<file path="src/rtl/input_conditioner.sv">
// Front-panel input conditioner: synchronises WIDTH asynchronous inputs, debounces
// each bit on a divided sample tick, and produces levels, edge pulses and sticky events.
module input_conditioner #(
  parameter int WIDTH       = 8,
  parameter int TICK_DIV    = 100000,
  parameter int STABLE_CNT  = 4,
  parameter int SYNC_STAGES = 2
) (
  input  logic             clk,
  input  logic             reset,
  input  logic [WIDTH-1:0] din,
  input  logic [WIDTH-1:0] evt_clr,
  output logic [WIDTH-1:0] dout,
  output logic [WIDTH-1:0] rise,
  output logic [WIDTH-1:0] fall,
  output logic [WIDTH-1:0] evt,
  output logic             any_evt,
  output logic             tick
);

  localparam int DIV_W = (TICK_DIV > 1) ? $clog2(TICK_DIV) : 1;
  localparam int CNT_W = $clog2(STABLE_CNT) + 1;
  localparam logic [DIV_W-1:0] DIV_LAST = DIV_W'(TICK_DIV - 1);
  localparam logic [CNT_W-1:0] CNT_LAST = CNT_W'(STABLE_CNT - 1);

  logic [WIDTH-1:0] sync_q [SYNC_STAGES];
  logic [WIDTH-1:0] s;
  logic [DIV_W-1:0] div_cnt;
  logic [DIV_W-1:0] div_next;
  logic             tick_next;
  logic [CNT_W-1:0] cnt_q [WIDTH];
  logic [CNT_W-1:0] cnt_d [WIDTH];
  logic [WIDTH-1:0] dout_d;
  logic [WIDTH-1:0] rise_d;
  logic [WIDTH-1:0] fall_d;
  logic [WIDTH-1:0] evt_d;

  always_ff @(posedge clk or negedge reset) begin
    if (!reset) begin
      for (int unsigned k = 0; k < SYNC_STAGES; k++) sync_q[k] <= '0;
    end else begin
      sync_q[0] <= din;
      for (int unsigned k = 1; k < SYNC_STAGES; k++) sync_q[k] <= sync_q[k-1];
    end
  end

  assign s = sync_q[SYNC_STAGES-1];

  // tick is registered from the next divider value so it lines up with div_cnt == TICK_DIV-1
  always_comb begin
    div_next  = (div_cnt == DIV_LAST) ? '0 : div_cnt + 1'b1;
    tick_next = (div_next == DIV_LAST);
  end

  always_ff @(posedge clk or negedge reset) begin
    if (!reset) begin
      div_cnt <= '0;
      tick    <= 1'b0;
    end else begin
      div_cnt <= div_next;
      tick    <= tick_next;
    end
  end

  always_comb begin
    dout_d = dout;
    rise_d = '0;
    fall_d = '0;
    for (int unsigned i = 0; i < WIDTH; i++) cnt_d[i] = cnt_q[i];
    if (tick) begin
      for (int unsigned i = 0; i < WIDTH; i++) begin
        if (s[i] == dout[i]) begin
          cnt_d[i] = '0;
        end else if (cnt_q[i] == CNT_LAST) begin
          dout_d[i] = s[i];
          rise_d[i] = s[i];
          fall_d[i] = ~s[i];
          cnt_d[i]  = '0;
        end else begin
          cnt_d[i] = cnt_q[i] + 1'b1;
        end
      end
    end
    // a rise in the same cycle overrides a clear request
    evt_d = (evt & ~evt_clr) | rise_d;
  end

  always_ff @(posedge clk or negedge reset) begin
    if (!reset) begin
      for (int unsigned i = 0; i < WIDTH; i++) cnt_q[i] <= '0;
      dout    <= '0;
      rise    <= '0;
      fall    <= '0;
      evt     <= '0;
      any_evt <= 1'b0;
    end else begin
      for (int unsigned i = 0; i < WIDTH; i++) cnt_q[i] <= cnt_d[i];
      dout    <= dout_d;
      rise    <= rise_d;
      fall    <= fall_d;
      evt     <= evt_d;
      any_evt <= |evt_d;
    end
  end

endmodule

</file>
<file path="config.mk">
export PLATFORM = asap7
export DESIGN_NAME = input_conditioner
export DESIGN_NICKNAME = d
export VERILOG_FILES = /design/src/rtl/input_conditioner.sv
export SDC_FILE = /design/constraint.sdc
export NUM_CORES = 1
export LEC_CHECK = 0
export ABC_AREA = 1
export BUFFER_PORTS_ARGS = -buffer_cell BUFx2_ASAP7_75t_R
export CORE_MARGIN = 1
export CORE_UTILIZATION = 55
export CORNER = TC
export CTS_BUF_LIST = BUFx16f_ASAP7_75t_R
export DETAILED_ROUTE_END_ITERATION = 8
export PLACE_DENSITY = 0.77
export REMOVE_ABC_BUFFERS = 1
export SETUP_SLACK_MARGIN = 40.0
export SLEW_MARGIN = 20
export SYNTH_ARGS = -nofsm -noshare
export SYNTH_HDL_FRONTEND = slang
export SYNTH_SLANG_ARGS = --single-unit
</file>
<file path="constraint.sdc">
# times in ps, capacitances in fF
create_clock -name clk -period 314 [get_ports clk]
set_clock_uncertainty 10 [all_clocks]
set_input_delay 47.1 -clock clk [delete_from_list [all_inputs] [get_ports clk]]
set_output_delay 47.1 -clock clk [all_outputs]
set_load 2 [all_outputs]
</file>
==> results of run 1 <==
[registers in the layout (all words and copies together), names as in the netlist]
name / flops
cnt_q: 24
div_cnt: 17
dout: 8
evt: 8
fall: 8
rise: 8
s: 8
sync_q: 8
any_evt: 1
tick: 1
[per-stage QoR]
step	hold slack [ps]	total power, W	setup TNS [ps]	instance area [um2]	utilization, %
after floorplan	15.9	0.000225	-14.1	64.4	-
after global placement	37.0	0.000236	0	71.0	66.0
after detailed placement	37.3	0.000237	0	71.0	66.0
after CTS	5.42	0.000585	0	77.1	71.7
after global routing	4.62	0.000598	0	78.5	73.0
final	7.24	0.000582	0	78.5	73.0
[layout by cell type, fill, tap and decap left out, types with 3 or more instances in the layout]
master and count:
BUFx16f 9, INVx1 105, NAND3x1 8, NOR2x2 12
AND2x2 8, NOR2x1 35, AO21x1 18, AOI211x1 7
OA21x2 3, NAND2x1 30, TIEHIx1 91, AO32x1 7
AND3x1 17, XOR2x2 9, AND3x2 4, AOI21x1 19
AND3x4 7, DFFASRHQNx1 91, BUFx3 22, BUFx2 59
OAI21x1 3, NAND2x2 4, INVx3 3
[worst max-delay path by stage]
| stage | from | depth (start not counted) | endpoint | slack [ps] |
|---|---|---|---|---|
| final | tick | 9 | any_evt | 37 |
| after CTS | div_cnt[0] | 9 | tick | 35 |
| after global placement | div_cnt[3] | 8 | tick | 24 |
| after global routing | div_cnt[2] | 9 | tick | 29 |
| after detailed placement | div_cnt[3] | 8 | tick | 20 |
| after floorplan | tick | 7 | any_evt | -14 |
[layer usage]
metal / up-vias / routed length, um / part of all wire [%] / track usage (%)
M1: 1484 / - / - / -
M2: 2106 / 324 / 33 / 16.1
M3: 174 / 527 / 54 / 17.6
M4: 42 / 86 / 8.8 / 2.94
M5: 0 / 39 / 4.0 / 2.56
M6: 0 / 0 / 0 / 0
M7: - / 0 / 0 / 0
[timing repair]
item | 4_1_cts | 5_1_grt
resized for setup | 18 | 7
endpoints found under the setup margin | 4 | 3
endpoints found under the hold margin | 11 | 0
gates cloned | 1 | 0
setup buffers | 11 | 10
hold buffers | 9 | 0
pin swaps | 4 | 5
[cell families after synthesis]
group,count (synthesis)
buffers and inverters,111
AND/OR/NAND/NOR,130
flip-flops,91
XOR/XNOR,10
other,1
AO/OA/AOI/OAI,57
[power by group through the flow]
stage / combinational (W) / sequential (W) / clock [W]
after detailed placement: 0.0000235 / 0.000213 / 0
after floorplan: 0.0000122 / 0.000213 / 0
after global placement: 0.0000233 / 0.000213 / 0
after global routing: 0.0000280 / 0.000209 / 0.000361
after CTS: 0.0000254 / 0.000209 / 0.000350
final: 0.0000258 / 0.000209 / 0.000347
[cell type report]
type,count,area (um2)
Clock buffer,9,2.89
Clock inverter,7,0.554
Fill cell,499,29.0
Inverter,106,4.67
Multi-Input combinational cell,197,22.4
Sequential cell,91,34.5
Tap cell,76,2.22
Tie cell,91,3.98
Timing Repair Buffer,87,7.29
[worst register-to-register path: stages, from the launching register on]
cell         delay (ps)
DFFASRHQNx1          64
BUFx10               34
BUFx12f              22
NOR2x2               13
AND3x4               30
AND3x4               28
AOI21x1              12
NAND2x1              17
NOR2x1               15
NAND2x1              13
==> impl_metrics.tcl, run 1 <==
set metrics [dict create \
    dp_hpwl_um 694 \
    dp_cells 617 \
    status "finished, final reports clean" \
    pwr-share-comb_pct 4.4 \
    drtAntennaViolNets 0 \
    rrSetupSlack_ps 37 \
    crit_chain "BUFx10 -> BUFx12f -> NOR2x2 -> AND3x4 -> AND3x4 -> AOI21x1 -> NAND2x1 -> NOR2x1 -> NAND2x1" \
    first_global_vias 3663 \
    synthTopCellsByArea "DFFASRHQNx1, INVx1, NOR2x1" \
    wire_per_inst_um 1.47 \
    yosysMostFrequentCell "INVx1" \
    core_um2 107 \
    synth_cell_type_count 25 \
    cts_buffer_depth 2 \
    grt_pass1_wl_um 1600 \
    yosysTopAreaCell "DFFASRHQNx1" \
    vdd_ir_drop_max_mv 4.74 \
    critPathSlowestCell "DFFASRHQNx1" \
    finalSetupViolations 0 \
    crit_family "simple AND/OR/NAND/NOR gates" \
    stdcell_count 664 \
    numPortBuffers 51 \
    cp_max_fo 7 \
    synth-compound-area-share_pct 10.6 \
    cts_tree "built" \
    yosys.area_share.simple_pct 21.7 \
    synth_xor_area_share_pct 2.63 \
    power_switching_w 0.000163 \
    synthFlopType "DFFASRHQNx1" \
    rsz0062_at_grt "true" \
    grt_usage_pct 8.00 \
    numCtsBuffers 9 \
    fin_nets 601 \
    syn_area_per_cell_um2 0.153 \
    synth_common_cells "INVx1, DFFASRHQNx1, NOR2x1" \
    p_int_w 0.000419 \
    finalCritPeriodShare_pct 88.3 \
    hold_depth 2 \
    grt_max_degree 64 \
    totalWireLength_um 977 \
    swShare_pct 28.0 \
    yosysWarnings 1 \
    p_per_area_nw_per_um2 7420 \
    dp_slack_ps 19.9 \
    first_pass_iters 3 \
    drive_above_1_share_pct 26.2 \
    clk_latency_ps 48 \
    seq_area_frac_synth_pct 56.5 \
    synthesis.instances 400 \
    min_to "sync_q[10]" \
    cts_num_sinks 91 \
    finalCriticalPeriod_ps 277 \
    slew_headroom_pct 69.3 \
    diodes 0 \
    worst_slack_ps 36.7 \
    syn_area_um2 61.0 \
    viasPerCell 5.73 \
    critPathBufInv 2 \
    start_kind "flop" \
    die_w_um 12.5 \
    h-tree-depth 3 \
    start_util_pct 56.8 \
    gp_congestion 0.518 \
    drt-initial-drc-count 62 \
    syn2layout_area_growth_pct 28.7 \
    overflow 0 \
    maxCapViolations 0 \
    vias 3806 \
    timing.rr.start "tick" \
    synth_top_area_share_pct 56.5 \
    crit_type "flop to flop" \
    power.leakage_nw 60.2 \
    fp-row-count 38 \
    power.share.sequential_pct 35.9 \
    final_hold_viol_count 0 \
    maxSlewViolCount 0 \
    end_kind "flop" \
    root_buffer "BUFx16f" \
    die_area_um2 157 \
    rr_worst_depth 9 \
    die_h_um 12.5 \
    clk_pin_slew_ps 12 \
    rr_endpoint "any_evt" \
    hp-class "input port to flop" \
    synth_fa_ha_area_share_pct 0 \
    io_pins 52 \
    drc 0 \
    synth_comb_area_leader "simple AND/OR/NAND/NOR gates" \
    ys_ff_latch 91 \
    power_frac_clock_pct 59.6 \
    hp-start "din[2]" \
    cp_slowest_stage_delay_ps 64 \
    worst_pin_slew_ps 98.2 \
    cp.required_ps 332 \
    max_freq_mhz 3610 \
    worstPathArrival_ps 295 \
    ys_async_sr_fraction_pct 100 \
]
(Power assumes the default switching activity.)
==> run 2: changes to the inputs <==
==> constraint.sdc (replaced) <==
# times in ps, capacitances in fF
create_clock -name clk -period 320 [get_ports clk]
set_clock_uncertainty 10 [all_clocks]
set_input_delay 48 -clock clk [delete_from_list [all_inputs] [get_ports clk]]
set_output_delay 48 -clock clk [all_outputs]
set_load 2 [all_outputs]
==> run 2 against run 1 <==
Against the previous run: final cell count down 1.4%; largest cell class unchanged; sequential power down 2%; global-route usage about the same; wire length down 2.0%; critical endpoint unchanged; worst setup slack better by 1.2 ps; combinational power down 2%.
==> impl_metrics.tcl, run 2 (synthesis gave the netlist of run 1 again) <==
set metrics [dict create \
    status "finished, final reports clean" \
    p_per_area_nw_per_um2 7430 \
    numCtsBuffers 9 \
    viasPerCell 5.79 \
    overflow 0 \
    crit_type "flop to flop" \
    drtAntennaViolNets 0 \
    power.leakage_nw 58.2 \
    pwr-share-comb_pct 4.4 \
    fp-row-count 38 \
    first_global_vias 3678 \
    wire_per_inst_um 1.46 \
    numPortBuffers 51 \
    grtUsagem4_pct 2.63 \
    rr_worst_depth 8 \
    rrSetupSlack_ps 38 \
    finalCriticalPeriod_ps 282 \
    finalCritPeriodShare_pct 88.2 \
    crit_family "simple AND/OR/NAND/NOR gates" \
    stdcell_count 655 \
    crit_chain "BUFx10 -> NOR2x1 -> AND3x4 -> AND3x4 -> AOI21x1 -> NAND2x1 -> NOR2x1 -> NAND2x1" \
    swShare_pct 28.6 \
    layout_commonest_cell "INVx1" \
    grt_usage_pct 8.04 \
    gp_congestion 0.520 \
    worst_pin_slew_ps 129 \
    clk_pin_slew_ps 12 \
    rsz0062_at_grt "true" \
    drc 0 \
    diodes 0 \
    critPathSlowestCell "DFFASRHQNx1" \
    cp.depth 8 \
    end_kind "flop" \
    fin_nets 592 \
    p_int_w 0.000413 \
    hp-class "input port to asynchronous set/reset pin" \
    power_frac_clock_pct 60.2 \
    root_buffer "BUFx16f" \
    cp_slowest_stage_delay_ps 72 \
    maxSlewViolCount 0 \
    largest_reg_flops 24 \
    first_pass_iters 4 \
    vias 3794 \
    die_area_um2 157 \
    vdd_ir_drop_max_mv 4.99 \
    totalWireLength_um 957 \
    grt_max_degree 52 \
    cp_max_fo 6 \
    fin_util_pct 72.4 \
    critPathBufInv 1 \
    start_kind "flop" \
    syn2layout_area_growth_pct 27.5 \
    maxCapViolations 0 \
    final_hold_viol_count 0 \
    power.share.sequential_pct 35.5 \
    h-tree-depth 3 \
    power_switching_w 0.000165 \
    cts_tree "built" \
    max_freq_mhz 3540 \
    cts_buffer_depth 2 \
    finalSetupViolations 0 \
    use_m3_pct 16.7 \
    dp_cells 616 \
    slew_headroom_pct 59.7 \
    start_util_pct 56.8 \
    layout_common_cells "INVx1, DFFASRHQNx1, TIEHIx1" \
    top_register "cnt_q" \
    dp_hpwl_um 687 \
    die_w_um 12.5 \
    top_regs "cnt_q: 24 flops, div_cnt: 17 flops" \
    drive_above_1_share_pct 24.9 \
    io_pins 52 \
    worstPathArrival_ps 300 \
    use_m2_pct 17.3 \
    grt.busiest_layer "M2" \
    drt-initial-drc-count 100 \
    cp.required_ps 338 \
    core_um2 107 \
    die_h_um 12.5 \
    grt_pass1_wl_um 1620 \
    clk_latency_ps 49 \
    cts_num_sinks 91 \
]
[run 2: cell types whose count changed in the layout (fill, tap and decap cells not counted), sizes merged]
cell	before	now
BUF	96	87
[run 2: path summary, 6_finish.rpt]
path                       startpoint          to
setup / recovery                 tick     any_evt
hold / removal                  reset     rise[1]
setup reg to reg                 tick     any_evt
hold reg to reg            sync_q[15]        s[7]
max in group asynchronous       reset  div_cnt[6]
min in group clk               din[1]   sync_q[9]
[run 2: layout make-up]
class,instances,area (um2)
clock buffer,9,2.89
sequential,91,34.5
fill,512,29.7
tap,76,2.22
clock inverter,7,0.627
tie,91,3.98
inverter,106,4.65
timing repair buffer,78,6.34
multi-input combinational,197,22.6
[run 2: power groups by stage]
| stage | Combinational [W] | Sequential (W) | Clock, W |
|---|---|---|---|
| after floorplan | 0.0000119 | 0.000209 | 0 |
| after global placement | 0.0000228 | 0.000209 | 0 |
| after detailed placement | 0.0000231 | 0.000209 | 0 |
| after CTS | 0.0000248 | 0.000205 | 0.000352 |
| after global routing | 0.0000272 | 0.000205 | 0.000363 |
| final | 0.0000253 | 0.000205 | 0.000348 |
[run 2: through the flow]
stage | total power (W) | instance area [um2] | setup slack, ps | hold WS (ps) | TNS (ps)
final | 0.000578 | 77.8 | 37.9 | 4.89 | 0
after global routing | 0.000595 | 77.8 | 31.5 | 4.75 | 0
after CTS | 0.000582 | 77.1 | 38.2 | 7.72 | 0
after detailed placement | 0.000232 | 70.9 | 25.0 | 37.4 | 0
after global placement | 0.000232 | 70.9 | 30.3 | 36.7 | 0
after floorplan | 0.000221 | 64.4 | -8.12 | 16.8 | -8.12
[run 2: per-layer routing]
metal | up-vias | routed length (um)
M1 | 1467 | -
M2 | 2086 | 323
M3 | 199 | 495
M4 | 42 | 99
M5 | 0 | 39
M6 | 0 | 0
M7 | - | 0
[run 2: timing repair]
action	4_1_cts	5_1_grt
setup buffers	9	4
endpoints found under the setup margin	3	2
pin swaps	6	4
gates resized for setup	20	4
hold endpoints to repair	8	0
hold buffers	8	0
cloned	2	0
==> run 3: changes to the inputs <==
--- a/config.mk
+++ b/config.mk
@@ -6,13 +6,13 @@
 export NUM_CORES = 1
 export LEC_CHECK = 0
 export ABC_AREA = 1
-export BUFFER_PORTS_ARGS = -buffer_cell BUFx2_ASAP7_75t_R
 export CORE_MARGIN = 1
 export CORE_UTILIZATION = 55
 export CORNER = TC
 export CTS_BUF_LIST = BUFx16f_ASAP7_75t_R
 export DETAILED_ROUTE_END_ITERATION = 8
-export PLACE_DENSITY = 0.77
+export DONT_BUFFER_PORTS = 1
+export PLACE_DENSITY = 0.73
 export REMOVE_ABC_BUFFERS = 1
 export SETUP_SLACK_MARGIN = 40.0
 export SLEW_MARGIN = 20
==> run 3 against run 2 <==
Against the previous run: the run now ends with negative hold slack unresolved; via count fell by 2.3%; clock-buffer cell count did not move; global-route usage rose by 0.076 points; utilization fell by 1.0 points; first-iteration DRC count fell by 27%; register-to-register slack improved by 6 ps; non-clock buffer count fell by 28; critical path type unchanged; critical endpoint is now tick.
==> impl_metrics.tcl, run 3 (synthesis gave the netlist of run 1 again) <==
set metrics [dict create \
    status "finished with violations" \
    violations "negative hold slack" \
    max_freq_mhz 3620 \
    hp-class "input port to asynchronous set/reset pin" \
    root_buffer "BUFx16f" \
    largest_reg_flops 24 \
    crit_type "flop to flop" \
    top_register "cnt_q" \
    maxSlewViolCount 0 \
    rsz0062_at_grt "true" \
    dp_slack_ps 25.5 \
    die_h_um 12.5 \
    grt_usage_pct 8.12 \
    numCtsBuffers 9 \
    vias 3706 \
    finalCriticalPeriod_ps 276 \
    maxCapViolations 0 \
    layout_commonest_cell "INVx1" \
    core_um2 107 \
    drive_above_1_share_pct 22.3 \
    cts_num_sinks 91 \
    drtAntennaViolNets 0 \
    fin_nets 564 \
    grt_pass1_wl_um 1590 \
    finalSetupViolations 0 \
    start_kind "flop" \
    final_area_um2 76.7 \
    end_kind "flop" \
    timing.rr.start "div_cnt[5]" \
    grt_max_degree 92 \
    slew_headroom_pct 43.5 \
    h-tree-depth 3 \
    syn2layout_area_growth_pct 25.7 \
    fp-row-count 38 \
    critPathSlowestCell "DFFASRHQNx1" \
    cts_buffer_depth 2 \
    overflow 0 \
    cpMostUsedCell "NOR2x2" \
    top_regs "cnt_q: 24 flops, div_cnt: 17 flops" \
    io_pins 52 \
    start_util_pct 56.8 \
    placed_area_um2 67.1 \
    p_per_area_nw_per_um2 7290 \
    fillers 529 \
    clk_latency_ps 49 \
    power.leakage_nw 56.4 \
    vdd_ir_drop_max_mv 5.58 \
    first_global_vias 3565 \
    totalWireLength_um 963 \
    final_hold_viol_count 10 \
    dp_hpwl_um 650 \
    cp_max_fo 4 \
    drc 0 \
    viasPerCell 5.91 \
    worstPathArrival_ps 295 \
    worst_pin_slew_ps 181 \
    critPathLaunch "div_cnt[5]" \
    clk_pin_slew_ps 11 \
    drt-initial-drc-count 73 \
    cp.required_ps 339 \
    die_area_um2 157 \
    finalCritPeriodShare_pct 86.2 \
    first_pass_iters 3 \
    gp_congestion 0.530 \
    tns_ps 0 \
    wire_per_inst_um 1.54 \
    diodes 0 \
    die_w_um 12.5 \
    crit_chain "BUFx3 -> AND2x4 -> NAND2x2 -> NOR2x1 -> NAND3x1 -> OAI21x1 -> NOR2x2 -> NAND3x2 -> NOR2x2" \
    hold_slack_ps -6.57 \
    layout_common_cells "INVx1, DFFASRHQNx1, TIEHIx1" \
    cp_slowest_stage_delay_ps 72 \
    cts_tree "built" \
    register_area_um2 34.5 \
    numPortBuffers 0 \
    multi_input_area_um2 23.7 \
    worst_slack_ps 44.0 \
]
==> run 3: cell types whose count changed in the layout (fill, tap and decap cells not counted), moves of 3 or more <==
cell and delta:
NOR2x2 +4, BUFx3 +15, INVx1 +3, BUFx2 -41
NOR2x1 -4, AND3x4 +3
==> run 3: area by class of cell <==
type | instances | area share (%)
timing repair buffer | 50 | 5.65
clock inverter | 7 | 0.589
multi-input combinational | 197 | 30.9
sequential | 91 | 45.0
clock buffer | 9 | 3.76
tap | 76 | 2.89
tie | 91 | 5.19
inverter | 106 | 6.07
==> run 3: what timing repair did <==
action                     in CTS  in global routing
hold endpoints to repair       99                  0
gates cloned                    2                  0
hold buffers                   17                  0
setup buffers                  15                 11
pin swaps                       7                 16
setup endpoints to repair       2                  3
==> run 3: power breakdown <==
group / total (W) / internal [W] / switching (W)
sequential: 0.000205 / 0.000203 / 0.00000206
clock: 0.000330 / 0.000199 / 0.000131
combinational: 0.0000230 / 0.00000436 / 0.0000186
total: 0.000559 / 0.000407 / 0.000151
==> run 3: routing by layer <==
layer | GRT usage [%] | wire length (um) | vias up
M7 | 0 | 0 | -
M6 | 0 | 0 | 0
M5 | 3.18 | 46 | 0
M4 | 3.54 | 86 | 48
M3 | 17.2 | 511 | 172
M2 | 16.0 | 318 | 2077
M1 | - | - | 1409
==> run 3: worst paths after layout <==
check | endpoint | slack (ps) | depth (start not counted)
max | tick | 44 | 9
min | div_cnt[7] | -7 | 1
max reg2reg | tick | 44 | 9
min reg2reg | s[5] | 36 | 1
max in group asynchronous | rise[7] | 242 | 1
min in group clk | evt[0] | 2 | 3
==> run 3: through the flow <==
stage	power (W)	util, %	cells	hold WS [ps]
global placement	0.000221	62.5	566	18.9
finish	0.000559	71.3	627	-6.57
detailed placement	0.000222	62.5	566	18.7
global route	0.000576	71.3	627	1.61
floorplan	0.000221	-	485	16.8
CTS	0.000562	69.2	616	1.17
==> run 3: critical path, delay by kind of cell (launching register included) <==
family	cells	cell delay (ps)
buffers and inverters	1	31
DFF	1	72
AOI/OAI and AO/OA	1	26
and+or+nand+nor	7	116
